==> src/rtl/xpt_itable_sequencer_if.sv <==
// Decoder-side bus of the instruction step sequencer: memory handshake, opcode byte,
// decoder step-control strobes in; step counter, instruction table, cycle mode out.
interface xpt_itable_sequencer_if;
  logic       mem_ready;
  logic [7:0] Din;
  logic       PR_Reset_XPT;
  logic       P2_Set_CM1;
  logic       P2_Set_CMR;
  logic       P2_Set_CMW;
  logic       P2_Reset_ITABLE;
  logic       Pa_Ophd;
  logic [3:0] XPT;
  logic [3:0] notXPT;
  logic [7:0] ITABLE;
  logic [7:0] notITABLE;
  logic       CM1;
  logic       CMR;
  logic       CMW;
  logic       enable;
  logic       xpt_ovf;
  logic [7:0] op_count;

  // Decoder / memory side
  modport master (
    output mem_ready, Din, PR_Reset_XPT, P2_Set_CM1, P2_Set_CMR, P2_Set_CMW,
           P2_Reset_ITABLE, Pa_Ophd,
    input  XPT, notXPT, ITABLE, notITABLE, CM1, CMR, CMW, enable, xpt_ovf, op_count
  );

  // Sequencer side
  modport slave (
    input  mem_ready, Din, PR_Reset_XPT, P2_Set_CM1, P2_Set_CMR, P2_Set_CMW,
           P2_Reset_ITABLE, Pa_Ophd,
    output XPT, notXPT, ITABLE, notITABLE, CM1, CMR, CMW, enable, xpt_ovf, op_count
  );
endinterface

==> src/rtl/xpt_itable_sequencer.sv <==
// Instruction step sequencer: owns XPT, ITABLE and the one-hot cycle mode, advances
// them on step cycles (run & mem_ready) using the decoders' registered strobes.
module xpt_itable_sequencer (
  input  logic                         clk,
  input  logic                         notReset,
  xpt_itable_sequencer_if.slave        bus
);

  localparam int unsigned XPT_W = 4;
  localparam int unsigned TBL_W = 8;
  localparam int unsigned CNT_W = 8;
  localparam logic [XPT_W-1:0] XPT_MAX = {XPT_W{1'b1}};
  localparam logic [XPT_W-1:0] XPT_OPC = XPT_W'(1);

  typedef enum logic [2:0] {
    MODE_M1 = 3'b001,
    MODE_MR = 3'b010,
    MODE_MW = 3'b100
  } mode_e;

  logic             run_q;
  logic [XPT_W-1:0] xpt_q,    xpt_d;
  logic [XPT_W-1:0] nxpt_q;
  logic [TBL_W-1:0] itable_q, itable_d;
  logic [TBL_W-1:0] nitable_q;
  mode_e            mode_q,   mode_d;
  logic             ovf_q,    ovf_d;
  logic [CNT_W-1:0] opc_q,    opc_d;
  logic             step;

  assign step = run_q & bus.mem_ready;

  // Next-state for a step cycle; everything holds otherwise
  always_comb begin
    xpt_d    = xpt_q;
    itable_d = itable_q;
    mode_d   = mode_q;
    ovf_d    = ovf_q;
    opc_d    = opc_q;
    if (step) begin
      if (bus.PR_Reset_XPT)       xpt_d = '0;
      else if (xpt_q == XPT_MAX)  ovf_d = 1'b1;
      else                        xpt_d = xpt_q + XPT_W'(1);

      if (bus.P2_Reset_ITABLE)                            itable_d = '0;
      else if ((mode_q == MODE_M1) && (xpt_q == XPT_OPC)) itable_d = bus.Din;

      if (bus.P2_Set_CM1)      mode_d = MODE_M1;
      else if (bus.P2_Set_CMR) mode_d = MODE_MR;
      else if (bus.P2_Set_CMW) mode_d = MODE_MW;

      if (bus.Pa_Ophd) opc_d = opc_q + CNT_W'(1);
    end
  end

  // Complements are loaded from the same next-state so they never disagree
  always_ff @(posedge clk or negedge notReset) begin
    if (!notReset) begin
      run_q     <= 1'b0;
      xpt_q     <= '0;
      nxpt_q    <= '1;
      itable_q  <= '0;
      nitable_q <= '1;
      mode_q    <= MODE_M1;
      ovf_q     <= 1'b0;
      opc_q     <= '0;
    end else begin
      run_q     <= 1'b1;
      xpt_q     <= xpt_d;
      nxpt_q    <= ~xpt_d;
      itable_q  <= itable_d;
      nitable_q <= ~itable_d;
      mode_q    <= mode_d;
      ovf_q     <= ovf_d;
      opc_q     <= opc_d;
    end
  end

  assign bus.XPT       = xpt_q;
  assign bus.notXPT    = nxpt_q;
  assign bus.ITABLE    = itable_q;
  assign bus.notITABLE = nitable_q;
  assign bus.CM1       = mode_q[0];
  assign bus.CMR       = mode_q[1];
  assign bus.CMW       = mode_q[2];
  assign bus.enable    = step;
  assign bus.xpt_ovf   = ovf_q;
  assign bus.op_count  = opc_q;

endmodule
==> src/flat_wrapper.sv <==
// flat-port wrapper written by rule: the top's interface ports become plain ports
module xpt_itable_sequencer_flat 
  (clk, notReset, bus_mem_ready, bus_Din, bus_PR_Reset_XPT, bus_P2_Set_CM1, bus_P2_Set_CMR, bus_P2_Set_CMW, bus_P2_Reset_ITABLE, bus_Pa_Ophd, bus_XPT, bus_notXPT, bus_ITABLE, bus_notITABLE, bus_CM1, bus_CMR, bus_CMW, bus_enable, bus_xpt_ovf, bus_op_count);
  xpt_itable_sequencer_if bus_i ();
  input  logic clk;
  input  logic notReset;
  input wire logic [$bits(bus_i.mem_ready)-1:0] bus_mem_ready;
  input wire logic [$bits(bus_i.Din)-1:0] bus_Din;
  input wire logic [$bits(bus_i.PR_Reset_XPT)-1:0] bus_PR_Reset_XPT;
  input wire logic [$bits(bus_i.P2_Set_CM1)-1:0] bus_P2_Set_CM1;
  input wire logic [$bits(bus_i.P2_Set_CMR)-1:0] bus_P2_Set_CMR;
  input wire logic [$bits(bus_i.P2_Set_CMW)-1:0] bus_P2_Set_CMW;
  input wire logic [$bits(bus_i.P2_Reset_ITABLE)-1:0] bus_P2_Reset_ITABLE;
  input wire logic [$bits(bus_i.Pa_Ophd)-1:0] bus_Pa_Ophd;
  output wire logic [$bits(bus_i.XPT)-1:0] bus_XPT;
  output wire logic [$bits(bus_i.notXPT)-1:0] bus_notXPT;
  output wire logic [$bits(bus_i.ITABLE)-1:0] bus_ITABLE;
  output wire logic [$bits(bus_i.notITABLE)-1:0] bus_notITABLE;
  output wire logic [$bits(bus_i.CM1)-1:0] bus_CM1;
  output wire logic [$bits(bus_i.CMR)-1:0] bus_CMR;
  output wire logic [$bits(bus_i.CMW)-1:0] bus_CMW;
  output wire logic [$bits(bus_i.enable)-1:0] bus_enable;
  output wire logic [$bits(bus_i.xpt_ovf)-1:0] bus_xpt_ovf;
  output wire logic [$bits(bus_i.op_count)-1:0] bus_op_count;
  assign bus_i.mem_ready = bus_mem_ready;
  assign bus_i.Din = bus_Din;
  assign bus_i.PR_Reset_XPT = bus_PR_Reset_XPT;
  assign bus_i.P2_Set_CM1 = bus_P2_Set_CM1;
  assign bus_i.P2_Set_CMR = bus_P2_Set_CMR;
  assign bus_i.P2_Set_CMW = bus_P2_Set_CMW;
  assign bus_i.P2_Reset_ITABLE = bus_P2_Reset_ITABLE;
  assign bus_i.Pa_Ophd = bus_Pa_Ophd;
  assign bus_XPT = bus_i.XPT;
  assign bus_notXPT = bus_i.notXPT;
  assign bus_ITABLE = bus_i.ITABLE;
  assign bus_notITABLE = bus_i.notITABLE;
  assign bus_CM1 = bus_i.CM1;
  assign bus_CMR = bus_i.CMR;
  assign bus_CMW = bus_i.CMW;
  assign bus_enable = bus_i.enable;
  assign bus_xpt_ovf = bus_i.xpt_ovf;
  assign bus_op_count = bus_i.op_count;
  xpt_itable_sequencer u_core (.clk(clk), .notReset(notReset), .bus(bus_i));
endmodule
==> config.mk <==
export PLATFORM = asap7
export DESIGN_NAME = xpt_itable_sequencer_flat
export DESIGN_NICKNAME = d
export VERILOG_FILES = /design/src/rtl/xpt_itable_sequencer_if.sv /design/src/rtl/xpt_itable_sequencer.sv /design/src/flat_wrapper.sv
export SDC_FILE = /design/constraint.sdc
export NUM_CORES = 1
export LEC_CHECK = 0
export BUFFER_PORTS_ARGS = -buffer_cell BUFx3_ASAP7_75t_R
export CORE_MARGIN = 1
export CORE_UTILIZATION = 55
export CORNER = BC
export DETAILED_ROUTE_END_ITERATION = 16
export GPL_ROUTABILITY_DRIVEN = 0
export HOLD_SLACK_MARGIN = 2.0
export PLACE_DENSITY = 0.91
export SYNTH_ARGS = -nofsm -noshare
export SYNTH_HDL_FRONTEND = slang
export SYNTH_SLANG_ARGS = --single-unit
export TNS_END_PERCENT = 1
==> constraint.sdc <==
# times in ps, capacitances in fF
create_clock -name clk -period 330 [get_ports clk]
set_clock_uncertainty 10 [all_clocks]
set_input_delay 16.5 -clock clk [delete_from_list [all_inputs] [get_ports clk]]
set_output_delay 16.5 -clock clk [all_outputs]
set_load 2 [all_outputs]
# Yosys cells after proc, flatten, opt, wreduce, memory -nomap -nowiden
# Index checks and enable logic that the tools add are counted.
[totals]
register_bits = 37
inputBits = 17
[classes]
n_addsub = 2
n_mux = 9
n_eq_ne = 3
reduce_logical = 5
n_bitwise = 4
[op_table]
columns = ["operator", "count"]
rows = [
  ["8-bit 2-to-1 mux", 3],
  ["4-bit 2-to-1 mux", 3],
  ["3-bit 2-to-1 mux", 3],
  ["8-bit by 1-bit adder with 8-bit output (second input constant)", 1],
  ["8-bit NOT", 1],
  ["4-bit by 1-bit adder with 4-bit output (second input constant)", 1],
  ["4-bit by 1-bit equality test with 1-bit output (second input constant)", 1],
  ["4-bit equality test (second input constant)", 1],
  ["4-bit NOT", 1],
  ["2-bit AND reduction", 2],
  ["3-bit by 1-bit equality test with 1-bit output (second input constant)", 1],
  ["3-bit AND reduction", 1],
  ["3-bit nonzero test", 1],
  ["1-bit bitwise AND", 1],
  ["1-bit logical AND", 1],
  ["1-bit NOT", 1],
]

# Logic depth before layout (Yosys ltp)
# Gate-level depths: netlist of the first run.
[logic_depth]
depth_word = 6
mapped_depth = 6

# Least setup slack after synthesis of the first run
# Ideal clock, no wire load.
[synth_timing]
path_kind = "register to register"
start = "register u_core.mode_q[0]"
end = "register u_core.itable_q[3], in the netlist u_core.bus.ITABLE[3]"
t_arrival_ps = 152.1
setup_ps = 14.8
required_time_ps = 305.2
path_stages_with_launch = 5
n_path_buf = 0
path_slack_ps = 153.1
cell_sequence = "DFFASRHQNx1 > INVx2 > AND4x1 > AND5x1 > AO221x2"
[synth_between]
elab_chain_cells = 5
[synth_rtl]
columns = ["element", "line_no", "source"]
rows = [
  ["from (decl)", "xpt_itable_sequencer.sv:26", "mode_e mode_q, mode_d;"],
  ["from (signal assigned)", "xpt_itable_sequencer.sv:73", "mode_q <= mode_d;"],
  ["3-bit by 1-bit equality test with 1-bit output", "xpt_itable_sequencer.sv:46", "else if ((mode_q == MODE_M1) && (xpt_q == XPT_OPC)) itable_d = bus.Din;"],
  ["1-bit logical AND", "xpt_itable_sequencer.sv:46", ""],
  ["8-bit 2-to-1 mux", "xpt_itable_sequencer.sv:46", ""],
  ["8-bit 2-to-1 mux", "xpt_itable_sequencer.sv:45", "if (bus.P2_Reset_ITABLE) itable_d = '0;"],
  ["8-bit 2-to-1 mux", "xpt_itable_sequencer.sv:40", "if (step) begin"],
  ["net u_core.itable_d[3]", "xpt_itable_sequencer.sv:24", "logic [TBL_W-1:0] itable_q, itable_d;"],
  ["to (signal assigned)", "xpt_itable_sequencer.sv:71", "itable_q <= itable_d;"],
  ["to (decl)", "xpt_itable_sequencer.sv:24", ""],
]
# The timed path passes the listed nets, and every way through them passes these cells.
# A chain may end at the register's enable or synchronous reset.

# Worst setup path after layout of the first run
[layout_timing]
start = "register u_core.run_q"
end = "output port bus_enable"
[layout_between]
elab_chain_cells = 1
[layout_rtl]
columns = ["element", "line_no", "source"]
rows = [
  ["from (decl)", "xpt_itable_sequencer.sv:21", "logic run_q;"],
  ["from (signal assigned)", "xpt_itable_sequencer.sv:59", "run_q <= 1'b0;"],
  ["from (signal assigned)", "xpt_itable_sequencer.sv:68", "run_q <= 1'b1;"],
  ["1-bit bitwise AND", "xpt_itable_sequencer.sv:31", "assign step = run_q & bus.mem_ready;"],
  ["to (decl)", "flat_wrapper.sv:22", "output wire logic [$bits(bus_i.enable)-1:0] bus_enable;"],
]
# Every way passes these cells.

==> impl_metrics.sql, run 1 <==
INSERT INTO impl_metrics (metric_group, metric, value, unit) VALUES
('timing', 'relSlewSlack', '74.8', '%'),
('routing', 'drt_iter0_markers', '21', ''),
('routing', 'route.m3.wl', '274', 'um'),
('routing', 'vias_per_cell', '6.21', ''),
('power', 'power-per-cell-area', '14400', 'nW/um^2'),
('finish', 'area_growth_syn_to_layout', '35.9', '%'),
('timing', 'fin_tns_setup', '0', 'ps'),
('cts', 'postCtsSetupRepairBufs', '0', ''),
('floorplan', 'core_area', '46.7', 'um^2'),
('worst_setup_path', 'cp_slowest_stage_delay', '53', 'ps'),
('yosys', 'netlist-cell-type-count', '35', ''),
('hold_path', 'min-delay-start', 'bus_PR_Reset_XPT', ''),
('hold_path', 'min_path_type', 'in2reg', ''),
('placed_design', 'io_buffer_count', '53', ''),
('finish', 'antenna_cells_inserted', '0', ''),
('timing', 'drv_slew', '0', ''),
('floorplan', 'fp.dieH', '8.97', 'um'),
('worst_setup_path', 'critical_path.n_buffers_inverters', '4', ''),
('yosys', 'synth.yosys.warnings', '1', ''),
('routing', 'drcViolationCount', '0', ''),
('floorplan', 'num_rows', '25', ''),
('hold_path', 'whs_endpoint', 'u_core.bus.XPT[0]', ''),
('yosys', 'netlist_area', '26.7', 'um^2'),
('routing', 'detailroute.wirelength.m4', '77', 'um'),
('grt', 'grt_remaining_overflow', '0', ''),
('power', 'irDropWorstVdd', '2.60', 'mV'),
('cts', 'cts_inserted_buffers', '5', ''),
('floorplan', 'io_pins', '54', ''),
('worst_setup_path', 'worst_setup_path_start_kind', 'flop', ''),
('routing', 'routed-via-count', '2094', ''),
('grt', 'grt_pass1_wl', '913', 'um'),
('floorplan', 'initial_core_util', '57.3', '%'),
('worst_setup_path', 'reg2reg_depth', '6', ''),
('finish', 'multi_input_area', '9.87', 'um^2'),
('worst_setup_path', 'worst-setup-path-type', 'reg2out', ''),
('routing', 'postRouteWirelength', '544', 'um'),
('floorplan', 'die_w', '8.97', 'um'),
('worst_setup_path', 'kind_of_cell_with_the_highest_combined_delay_on_the_critical_path', 'buffers and inverters', ''),
('cts', 'cts-root-buf', 'BUFx2', ''),
('timing', 'min_period_over_period', '70.1', '%'),
('hold_path', 'hold_depth', '5', ''),
('routing', 'route.layer.m2.wl', '161', 'um'),
('placed_design', 'hpwl', '389', 'um'),
('grt', 'first_global_vias', '1982', ''),
('yosys', 'postSynthAreaPerCell', '0.157', 'um^2'),
('finish', 'register_area', '14.0', 'um^2'),
('routing', 'drtPass1Iterations', '2', ''),
('worst_setup_path', 'timing.critical_path.arrival', '205', 'ps'),
('floorplan', 'dieArea', '80.4', 'um^2'),
('yosys', 'postSynthRegisterBits', '37', ''),
('finish', 'post_route_cells_drive_above_1_share', '41.5', '%'),
('routing', 'antenna_violating_nets_post_route', '0', ''),
('worst_setup_path', 'r2r_setup_slack', '107', 'ps'),
('yosys', 'synth_top_cells_by_area', 'DFFASRHQNx1 53%, INVx1 5.9%, AOI221x1 4.6%, XNOR2x2 3.6%, AND5x1 3.5%', ''),
('cts', 'clk-insertion-delay-late', '38', 'ps'),
('cts', 'clock_tree.buffer_depth', '2', ''),
('timing', 'timing.hold.ws', '3.89', 'ps'),
('power', 'cellLeakagePower', '17.2', 'nW'),
('routing', 'post_drt_wl_per_cell', '1.61', 'um'),
('finish', 'layout.filler_cells', '239', ''),
('worst_setup_path', 'rr_endpoint', 'u_core.bus.ITABLE[3]', ''),
('yosys', 'synth_common_cells', '37 x DFFASRHQNx1, 36 x INVx1, 9 x NOR2x1', ''),
('cts', 'clk_transition_reported_paths', '24', 'ps'),
('yosys', 'post-synth-top-count-cell', 'DFFASRHQNx1', ''),
('yosys', 'ys_seq_area_share', '52.5', '%'),
('grt', 'gr-usage-all-layers', '9.09', '%'),
('cts', 'cts_max_level', '2', ''),
('worst_setup_path', 'list_of_cells_traversed_by_the_critical_path', 'INVx1, NAND2x1, BUFx3, INVx2, BUFx3', ''),
('worst_setup_path', 'crit-reg2reg-launch', 'u_core.run_q', ''),
('status', 'outcome', 'complete, no violations', ''),
('worst_setup_path', 'path_common_cell', 'BUFx3', '');
## registers in the layout (all words and copies together), names as in the netlist
| register | flops |
|---|---|
| u_core.bus.XPT | 4 |
| u_core.bus.notXPT | 4 |
| u_core.bus.ITABLE | 8 |
| u_core.mode_q | 3 |
| u_core.bus.notITABLE | 8 |
| u_core.bus.xpt_ovf | 1 |
| u_core.bus.op_count | 8 |
| u_core.run_q | 1 |
## metal layers
metal | part of all wire (%) | up-vias | global-route usage (%)
M4 | 14 | 38 | 3.78
M7 | 0 | - | 0
M6 | 0 | 0 | 0
M1 | - | 769 | -
M2 | 30 | 1107 | 18.5
M5 | 5.7 | 0 | 3.79
M3 | 50 | 180 | 18.5
## timing repair
| action | 4_1_cts | 5_1_grt |
|---|---|---|
| hold endpoints to repair | 64 | 0 |
| hold buffers | 26 | 0 |
| setup endpoints to repair | 0 | 0 |
## logic make-up (layout without fill, tap and decap cells)
logic type / count (synthesis) / count (layout) / synth area share (%)
buffers and inverters: 50 / 130 / 10.4
and+or+nand+nor: 40 / 40 / 14.8
DFF: 37 / 37 / 52.5
AOI/OAI and AO/OA: 35 / 35 / 17.8
xor gates and xnor gates: 7 / 7 / 4.26
other: 1 / 38 / 0.164
## worst max path at each step
stage                      endpoint  depth (start not counted)        startpoint
4_1_cts                  bus_enable                          5      u_core.run_q
3_3_place_gp   u_core.bus.ITABLE[3]                          6      u_core.run_q
3_5_place_dp   u_core.bus.ITABLE[3]                          6      u_core.run_q
6_report                 bus_enable                          5      u_core.run_q
2_1_floorplan  u_core.bus.ITABLE[3]                          4  u_core.mode_q[0]
5_1_grt                  bus_enable                          5      u_core.run_q
## layout make-up
cell class / instances / area share (%)
multi-input combinational: 82 / 27.2
sequential: 37 / 38.6
tap: 50 / 4.02
tie: 38 / 4.58
clock buffer: 7 / 1.69
timing repair buffer: 80 / 18.2
inverter: 43 / 5.66
## worst reg2reg max path: cells and delay by family (launching register included)
| family | cells | stage delay (ps) |
|---|---|---|
| buf+inv | 3 | 80 |
| flops | 1 | 53 |
| simple gates | 2 | 49 |
| compound gates | 1 | 20 |
## where the power goes
part	internal, mW	switching [mW]	leakage (nW)
Clock	0.0379	0.0519	0.413
Combinational	0.108	0.0964	12.4
Sequential	0.195	0.0353	4.34
Total	0.341	0.184	17.2
## placed cells by master, fill, tap and decap left out, types with 2 or more instances in the layout
master and instances:
AO221x1 2, AOI221x1 6, AOI21x1 2, BUFx2 32, OR5x1 3, OR2x2 5
AO32x1 3, BUFx3 54, OAI21x1 4, AOI22x1 3, NAND2x1 2, XNOR2x2 6
OA21x2 5, NOR2x1 9, DFFASRHQNx1 37, INVx2 5, TIEHIx1 38, OR4x1 4
INVx1 36, AO221x2 4, OR3x1 4, AO21x1 3, AND5x1 8, AO21x2 2
## through the flow
step / power, mW / instances / cell area [um^2] / utilization (%) / setup slack [ps]
floorplan: 0.353 / 207 / 28.3 / - / 153
global route: 0.540 / 337 / 36.3 / 77.8 / 90.6
global placement: 0.427 / 304 / 33.8 / 72.4 / 119
detailed placement: 0.430 / 304 / 33.8 / 72.4 / 114
CTS: 0.525 / 337 / 36.3 / 77.8 / 102
finish: 0.524 / 337 / 36.3 / 77.8 / 98.6
Note: power is estimated with default switching activity, not from simulation.
==> run 2, diff against run 1 <==
--- a/config.mk
+++ b/config.mk
@@ -7,12 +7,12 @@
 export LEC_CHECK = 0
 export BUFFER_PORTS_ARGS = -buffer_cell BUFx3_ASAP7_75t_R
 export CORE_MARGIN = 1
-export CORE_UTILIZATION = 55
+export CORE_UTILIZATION = 48
 export CORNER = BC
 export DETAILED_ROUTE_END_ITERATION = 16
 export GPL_ROUTABILITY_DRIVEN = 0
 export HOLD_SLACK_MARGIN = 2.0
-export PLACE_DENSITY = 0.91
+export PLACE_DENSITY = 0.85
 export SYNTH_ARGS = -nofsm -noshare
 export SYNTH_HDL_FRONTEND = slang
 export SYNTH_SLANG_ARGS = --single-unit
==> constraint.sdc (replaced) <==
# times in ps, capacitances in fF
create_clock -name clk -period 210 [get_ports clk]
set_clock_uncertainty 10 [all_clocks]
set_input_delay 10.5 -clock clk [delete_from_list [all_inputs] [get_ports clk]]
set_output_delay 10.5 -clock clk [all_outputs]
set_load 2 [all_outputs]
==> run 2 against run 1 <==
Design area increased by 4.5%. Routed wire length grew 0.18%. Hold slack got worse by 0.34 ps. Power increased by 64%. Sequential cell count unchanged. Non-clock buffer count is 18 higher. Worst setup slack got worse by 82 ps. Clock power up 82%. Clock-buffer cell count decreased by 1. Critical path type is now reg2reg. Critical endpoint is now u_core.bus.notXPT[3]. Largest cell class unchanged.
==> impl_metrics.sql, run 2 (synthesis gave the netlist of run 1 again) <==
INSERT INTO impl_metrics (metric_group, metric, value, unit) VALUES
('timing', 'setup_viol', '0', ''),
('worst_setup_path', 'timing.critical_path.arrival', '222', 'ps'),
('grt', 'grt_start_max_net_pins', '38', ''),
('timing', 'drv_slew', '0', ''),
('routing', 'postRouteWirelength', '545', 'um'),
('floorplan', 'num_rows', '27', ''),
('floorplan', 'initial_core_util', '49.5', '%'),
('worst_setup_path', 'path_max_fanout', '19', ''),
('finish', 'area_growth_syn_to_layout', '42.0', '%'),
('routing', 'routed-via-count', '2125', ''),
('timing', 'timing.fmax', '5170', 'MHz'),
('run', 'cap_violations', '0', ''),
('power', 'power-per-cell-area', '22700', 'nW/um^2'),
('routing', 'drt_iter0_markers', '55', ''),
('timing', 'min_period', '194', 'ps'),
('timing', 'timing_worst_slew_pin_value', '135', 'ps'),
('floorplan', 'fp.dieH', '9.46', 'um'),
('finish', 'final_nets', '322', ''),
('cts', 'cts.hold.buffers_added', '38', ''),
('timing', 'timing.hold.ws', '3.55', 'ps'),
('finish', 'layout.filler_cells', '275', ''),
('floorplan', 'core_area', '53.9', 'um^2'),
('power', 'cellLeakagePower', '18.4', 'nW'),
('floorplan', 'dieArea', '89.5', 'um^2'),
('cts', 'number_of_gates_resized_after_cts', '0', ''),
('power', 'irDropWorstVdd', '4.61', 'mV'),
('grt', 'first_global_vias', '2045', ''),
('timing', 'final_hold_violation_count', '0', ''),
('status', 'outcome', 'complete, no violations', ''),
('worst_setup_path', 'worst_setup_path_start_kind', 'flop', ''),
('power', 'power.internal', '556', 'uW'),
('routing', 'drtPass1Iterations', '4', ''),
('worst_setup_path', 'capturing_element_type_of_the_critical_path', 'flop', ''),
('grt', 'grt_remaining_overflow', '0', ''),
('worst_setup_path', 'worst-setup-path-type', 'reg2reg', ''),
('cts', 'cts_tree', 'built', ''),
('routing', 'post_drt_wl_per_cell', '1.51', 'um'),
('routing', 'antenna_violating_nets_post_route', '0', ''),
('cts', 'clock_sinks', '37', ''),
('placed_design', 'hpwl', '376', 'um'),
('cts', 'clk_transition_reported_paths', '26', 'ps'),
('power', 'share_comb_of_total_power', '40.0', '%'),
('grt', 'grt_pass1_wl', '896', 'um'),
('power', 'clock_power_share', '18.9', '%'),
('finish', 'layout.cells.most_common', 'BUFx3', ''),
('cts', 'cts_inserted_buffers', '5', ''),
('cts', 'clk-insertion-delay-late', '39', 'ps'),
('power', 'pwr-share-seq', '41.1', '%'),
('grt', 'gr-usage-all-layers', '7.93', '%'),
('routing', 'vias_per_cell', '5.90', ''),
('hold_path', 'min_path_type', 'in2reg', ''),
('timing', 'min_period_over_period', '92.2', '%'),
('floorplan', 'die_w', '9.46', 'um'),
('power', 'power.switching_fraction', '35.3', '%'),
('power', 'power.switching', '304', 'uW'),
('cts', 'cts_max_level', '2', ''),
('placed_design', 'io_buffer_count', '53', ''),
('timing', 'relSlewSlack', '57.7', '%'),
('floorplan', 'io_pins', '54', ''),
('finish', 'post_route_cells_drive_above_1_share', '45.1', '%'),
('cts', 'postCtsSetupRepairBufs', '0', ''),
('routing', 'drcViolationCount', '0', ''),
('worst_setup_path', 'critPathRequiredTime', '239', 'ps'),
('cts', 'cts-root-buf', 'BUFx2', ''),
('finish', 'antenna_cells_inserted', '0', ''),
('timing', 'fin_tns_setup', '0', 'ps'),
('cts', 'clock_tree.buffer_depth', '2', ''),
('timing', 'rsz_0062_raised_after_global_routing', 'false', ''),
('finish', 'layout.cells.most_common_list', '58 x BUFx3, 45 x BUFx2, 38 x TIEHIx1', '');
[run 2: cell count changes in the layout (fill, tap and decap cells not counted), sizes merged]
| cell | delta |
|---|---|
| INV | +2 |
| BUF | +17 |
[run 2: worst paths after layout]
path,start,endpoint,slack [ps],cells after the start
max in group asynchronous,notReset,u_core.bus.notITABLE[7],128,3
worst min-delay path,bus_P2_Set_CM1,u_core.mode_q[2],4,5
worst max-delay path,u_core.run_q,u_core.bus.notXPT[3],16,6
worst min register to register,u_core.bus.xpt_ovf,u_core.bus.xpt_ovf,29,1
worst max register to register,u_core.run_q,u_core.bus.notXPT[3],16,6
min in group asynchronous,notReset,u_core.bus.ITABLE[2],5,3
[run 2: area by class of cell]
cell class / instances / area (um^2) / area share (%)
Sequential cell: 37 / 14.0 / 37.0
Tie cell: 38 / 1.66 / 4.38
Multi-Input combinational cell: 82 / 9.87 / 26.0
Timing Repair Buffer: 98 / 7.99 / 21.1
Tap cell: 54 / 1.57 / 4.15
Clock inverter: 2 / 0.146 / 0.384
Inverter: 43 / 2.06 / 5.42
Clock buffer: 6 / 0.598 / 1.58
[run 2: power by group through the flow]
stage                     Clock, mW  Combinational [mW]  Sequential, mW
after detailed placement          0               0.324           0.360
after CTS                     0.164               0.343           0.353
after global placement            0               0.320           0.358
final                         0.163               0.344           0.353
after global routing          0.172               0.359           0.357
after floorplan                   0               0.199           0.356
[run 2: worst max-delay path: stages, from the launching register on]
cell and delay, ps:
DFFASRHQNx1 52, INVx1 16, NAND2x1 12, BUFx3 26
OR4x1 38, AO32x1 27, BUFx2 14
[run 2: through the flow]
stage               cells  power (mW)  instance area [um^2]  util [%]  worst slack (ps)
floorplan             207       0.555                  28.3         -              33.1
global placement      312       0.679                  34.3      63.5              25.6
detailed placement    312       0.683                  34.3      63.5              23.2
CTS                   358       0.861                  37.8      70.0              15.9
global route          360       0.888                  37.9      70.3              10.8
finish                360       0.860                  37.9      70.3              16.4
[run 2: routing by layer]
layer / up-vias / track usage (%) / wire length (um)
M7: - / 0 / 0
M6: 0 / 0 / 0
M5: 0 / 3.48 / 31
M4: 44 / 3.01 / 70
M3: 176 / 16.2 / 274
M2: 1098 / 16.2 / 168
M1: 807 / - / -
==> run 3, diff against run 2 <==
--- a/config.mk
+++ b/config.mk
@@ -5,9 +5,10 @@
 export SDC_FILE = /design/constraint.sdc
 export NUM_CORES = 1
 export LEC_CHECK = 0
+export ABC_AREA = 1
 export BUFFER_PORTS_ARGS = -buffer_cell BUFx3_ASAP7_75t_R
 export CORE_MARGIN = 1
-export CORE_UTILIZATION = 48
+export CORE_UTILIZATION = 49
 export CORNER = BC
 export DETAILED_ROUTE_END_ITERATION = 16
 export GPL_ROUTABILITY_DRIVEN = 0
==> run 3 against run 2 <==
Synthesized area increased by 9.6%. Register-to-register slack got worse by 6 ps. Clock power increased by 20%. Worst setup slack got worse by 5.8 ps. Routed wire length increased by 3.7%.
==> impl_metrics.sql, run 3 <==
INSERT INTO impl_metrics (metric_group, metric, value, unit) VALUES
('status', 'outcome', 'complete, no violations', ''),
('yosys', 'ys_seq_area_share', '47.9', '%'),
('worst_setup_path', 'crit-reg2reg-launch', 'u_core.bus.XPT[3]', ''),
('placed_design', 'hpwl', '383', 'um'),
('grt', 'first_global_vias', '2074', ''),
('worst_setup_path', 'r2r_setup_slack', '11', 'ps'),
('cts', 'postCtsSetupRepairBufs', '0', ''),
('finish', 'layout.cells.most_common', 'BUFx3', ''),
('routing', 'routed-via-count', '2149', ''),
('routing', 'drt_iter0_markers', '43', ''),
('hold_path', 'min_path_type', 'in2async', ''),
('timing', 'layout_setup_ws', '10.7', 'ps'),
('timing', 'drv_slew', '0', ''),
('floorplan', 'io_pins', '54', ''),
('power', 'power-per-cell-area', '24800', 'nW/um^2'),
('timing', 'fin_tns_setup', '0', 'ps'),
('grt', 'grt_remaining_overflow', '0', ''),
('grt', 'grt_start_max_net_pins', '38', ''),
('worst_setup_path', 'critical-path-slowest-cell', 'DFFASRHQNx1', ''),
('finish', 'area_growth_syn_to_layout', '39.4', '%'),
('finish', 'final_core_area_utilization', '70.4', '%'),
('worst_setup_path', 'path_max_fanout', '12', ''),
('worst_setup_path', 'worst-setup-path-type', 'reg2reg', ''),
('yosys', 'asyncSetResetFlopFracSynth', '100', '%'),
('finish', 'layout.filler_cells', '310', ''),
('floorplan', 'fp.dieH', '9.73', 'um'),
('worst_setup_path', 'critPathRequiredTime', '225', 'ps'),
('finish', 'antenna_cells_inserted', '0', ''),
('timing', 'min_period_over_period', '94.9', '%'),
('yosys', 'postSynthAreaPerCell', '0.144', 'um^2'),
('finish', 'layout.cells.most_common_list', '55 x BUFx3, 48 x BUFx2, 46 x INVx1', ''),
('run', 'cap_violations', '0', ''),
('floorplan', 'initial_core_util', '50.5', '%'),
('cts', 'cts_max_level', '2', ''),
('cts', 'clk_transition_reported_paths', '26', 'ps'),
('worst_setup_path', 'capturing_element_type_of_the_critical_path', 'flop', ''),
('yosys', 'postSynthRegisterBits', '37', ''),
('timing', 'rsz_0062_raised_after_global_routing', 'false', ''),
('routing', 'vias_per_cell', '5.39', ''),
('power', 'irDropWorstVdd', '5.15', 'mV'),
('yosys', 'synth_top_cell_by_area', 'DFFASRHQNx1', ''),
('placed_design', 'dpl_worst_slack', '20.3', 'ps'),
('timing', 'setup_viol', '0', ''),
('worst_setup_path', 'worst_setup_path_start_kind', 'flop', ''),
('grt', 'gr-usage-all-layers', '7.56', '%'),
('placed_design', 'io_buffer_count', '53', ''),
('grt', 'global_route.peak_usage_layer', 'M3', ''),
('timing', 'final_hold_violation_count', '0', ''),
('finish', 'finish.cell_count_without_fillers', '399', ''),
('routing', 'drcViolationCount', '0', ''),
('yosys', 'synth_common_cells', '46 x INVx1, 37 x DFFASRHQNx1, 17 x NAND2x1', ''),
('yosys', 'post_synth_inst_count', '203', ''),
('finish', 'post_route_cells_drive_above_1_share', '43.4', '%'),
('cts', 'cts_tree', 'built', ''),
('timing', 'min_period', '199', 'ps'),
('yosys', 'netlist-cell-type-count', '27', ''),
('yosys', 'synth_top_cells_by_area', 'DFFASRHQNx1 48%, INVx1 6.9%, NAND3x1 6.0%, NAND2x1 5.1%, AOI21x1 4.0%', ''),
('finish', 'final_nets', '359', ''),
('power', 'cellLeakagePower', '22.6', 'nW'),
('grt', 'gr-usage-m2', '14.9', '%'),
('finish', 'stdcell_area', '40.8', 'um^2'),
('routing', 'drtPass1Iterations', '2', ''),
('cts', 'cts-root-buf', 'BUFx2', ''),
('power', 'report.power.total', '1.01', 'mW'),
('worst_setup_path', 'path_common_cell', 'NAND2x1', ''),
('routing', 'post_drt_wl_per_cell', '1.42', 'um'),
('routing', 'antenna_violating_nets_post_route', '0', ''),
('grt', 'groute.layer.m3.usage', '16.1', '%'),
('cts', 'clock_sinks', '37', ''),
('timing', 'relSlewSlack', '54.9', '%'),
('worst_setup_path', 'rr_endpoint', 'u_core.bus.notITABLE[4]', ''),
('worst_setup_path', 'list_of_cells_traversed_by_the_critical_path', 'NAND2x2, NOR3x1, NAND2x1, AOI21x1, NAND2x1', ''),
('worst_setup_path', 'critical_path.n_buffers_inverters', '0', ''),
('cts', 'clk-insertion-delay-late', '38', 'ps'),
('placed_design', 'placed_cells', '347', ''),
('floorplan', 'num_rows', '28', ''),
('cts', 'clock_tree.buffer_depth', '2', ''),
('worst_setup_path', 'reg2reg_depth', '5', ''),
('worst_setup_path', 'cp_slowest_stage_delay', '64', 'ps'),
('floorplan', 'die_w', '9.73', 'um'),
('grt', 'grt_pass1_wl', '927', 'um'),
('timing', 'timing.hold.ws', '0.522', 'ps'),
('yosys', 'synth_top_flop_cell', 'DFFASRHQNx1', ''),
('cts', 'cts_inserted_buffers', '5', ''),
('worst_setup_path', 'timing.critical_path.arrival', '214', 'ps'),
('placed_design', 'placed_area', '36.6', 'um^2'),
('floorplan', 'core_area', '58.0', 'um^2'),
('yosys', 'synth.yosys.warnings', '1', ''),
('floorplan', 'dieArea', '94.6', 'um^2'),
('yosys', 'post-synth-top-count-cell', 'INVx1', ''),
('routing', 'postRouteWirelength', '565', 'um'),
('yosys', 'synth_top_cell_area_share', '47.9', '%'),
('timing', 'timing.fmax', '5020', 'MHz'),
('worst_setup_path', 'kind_of_cell_with_the_highest_combined_delay_on_the_critical_path', 'simple AND/OR/NAND/NOR gates', ''),
('yosys', 'netlist_area', '29.3', 'um^2'),
('timing', 'timing_worst_slew_pin_value', '144', 'ps'),
('grt', 'use_m4', '3.16', '%');
run 3: cell types whose count changed in the layout (fill, tap and decap cells not counted), sizes merged, moves of 8 or more:
| cell | change |
|---|---|
| AOI21 | +8 |
| NAND3 | +11 |
| AND5 | -8 |
| INV | +11 |
| NAND2 | +18 |
| AND2 | +14 |
| NOR2 | +8 |
run 3: how the worst max path moves through the flow:
stage,depth (start not counted),end,startpoint
6_report,5,u_core.bus.notITABLE[4],u_core.bus.XPT[3]
5_1_grt,5,u_core.bus.notITABLE[4],u_core.bus.XPT[3]
4_1_cts,6,u_core.bus.ITABLE[5],u_core.bus.XPT[3]
3_5_place_dp,5,u_core.bus.ITABLE[5],u_core.bus.XPT[3]
3_3_place_gp,5,u_core.bus.ITABLE[5],u_core.bus.XPT[3]
2_1_floorplan,6,u_core.bus.ITABLE[2],u_core.bus.XPT[3]
run 3: kinds of logic (layout without fill, tap and decap cells):
group,Yosys count,after routing,share of synthesized area (%)
DFF,37,37,47.9
AOI/OAI and AO/OA,31,31,11.5
buffers and inverters,60,162,11.7
other,1,38,0.149
and+or+nand+nor,70,71,26.6
xor gates and xnor gates,4,4,2.19
run 3: layer usage:
metal | vias to the layer above | wire length, um
M7 | - | 0
M6 | 0 | 0
M5 | 0 | 23
M4 | 31 | 48
M3 | 124 | 303
M2 | 1157 | 190
M1 | 837 | -
run 3: final cells by class:
class / count / area, um^2 / share of cell area [%]
tap: 56 / 1.63 / 4.00
tie: 38 / 1.66 / 4.07
sequential: 37 / 14.0 / 34.4
inverter: 56 / 2.73 / 6.68
clock buffer: 8 / 0.948 / 2.32
timing repair buffer: 98 / 7.95 / 19.5
multi-input combinational: 106 / 11.9 / 29.1
run 3: report_power, final:
group / total (mW) / leakage [nW] / switching (mW) / internal, mW
registers: 0.389 / 4.37 / 0.0584 / 0.331
clock network: 0.195 / 0.750 / 0.0882 / 0.107
logic: 0.429 / 17.5 / 0.207 / 0.222
total: 1.01 / 22.6 / 0.354 / 0.660
run 3: what timing repair did:
item                       in CTS  in global routing
hold buffers                   43                  0
setup endpoints to repair       0                  6
gates resized for setup         0                  0
hold endpoints to repair       67                  0
run 3: tightest hold or removal path: cells and delay by family:
kind / cells / cell delay [ps]
buf+inv: 3 / 70
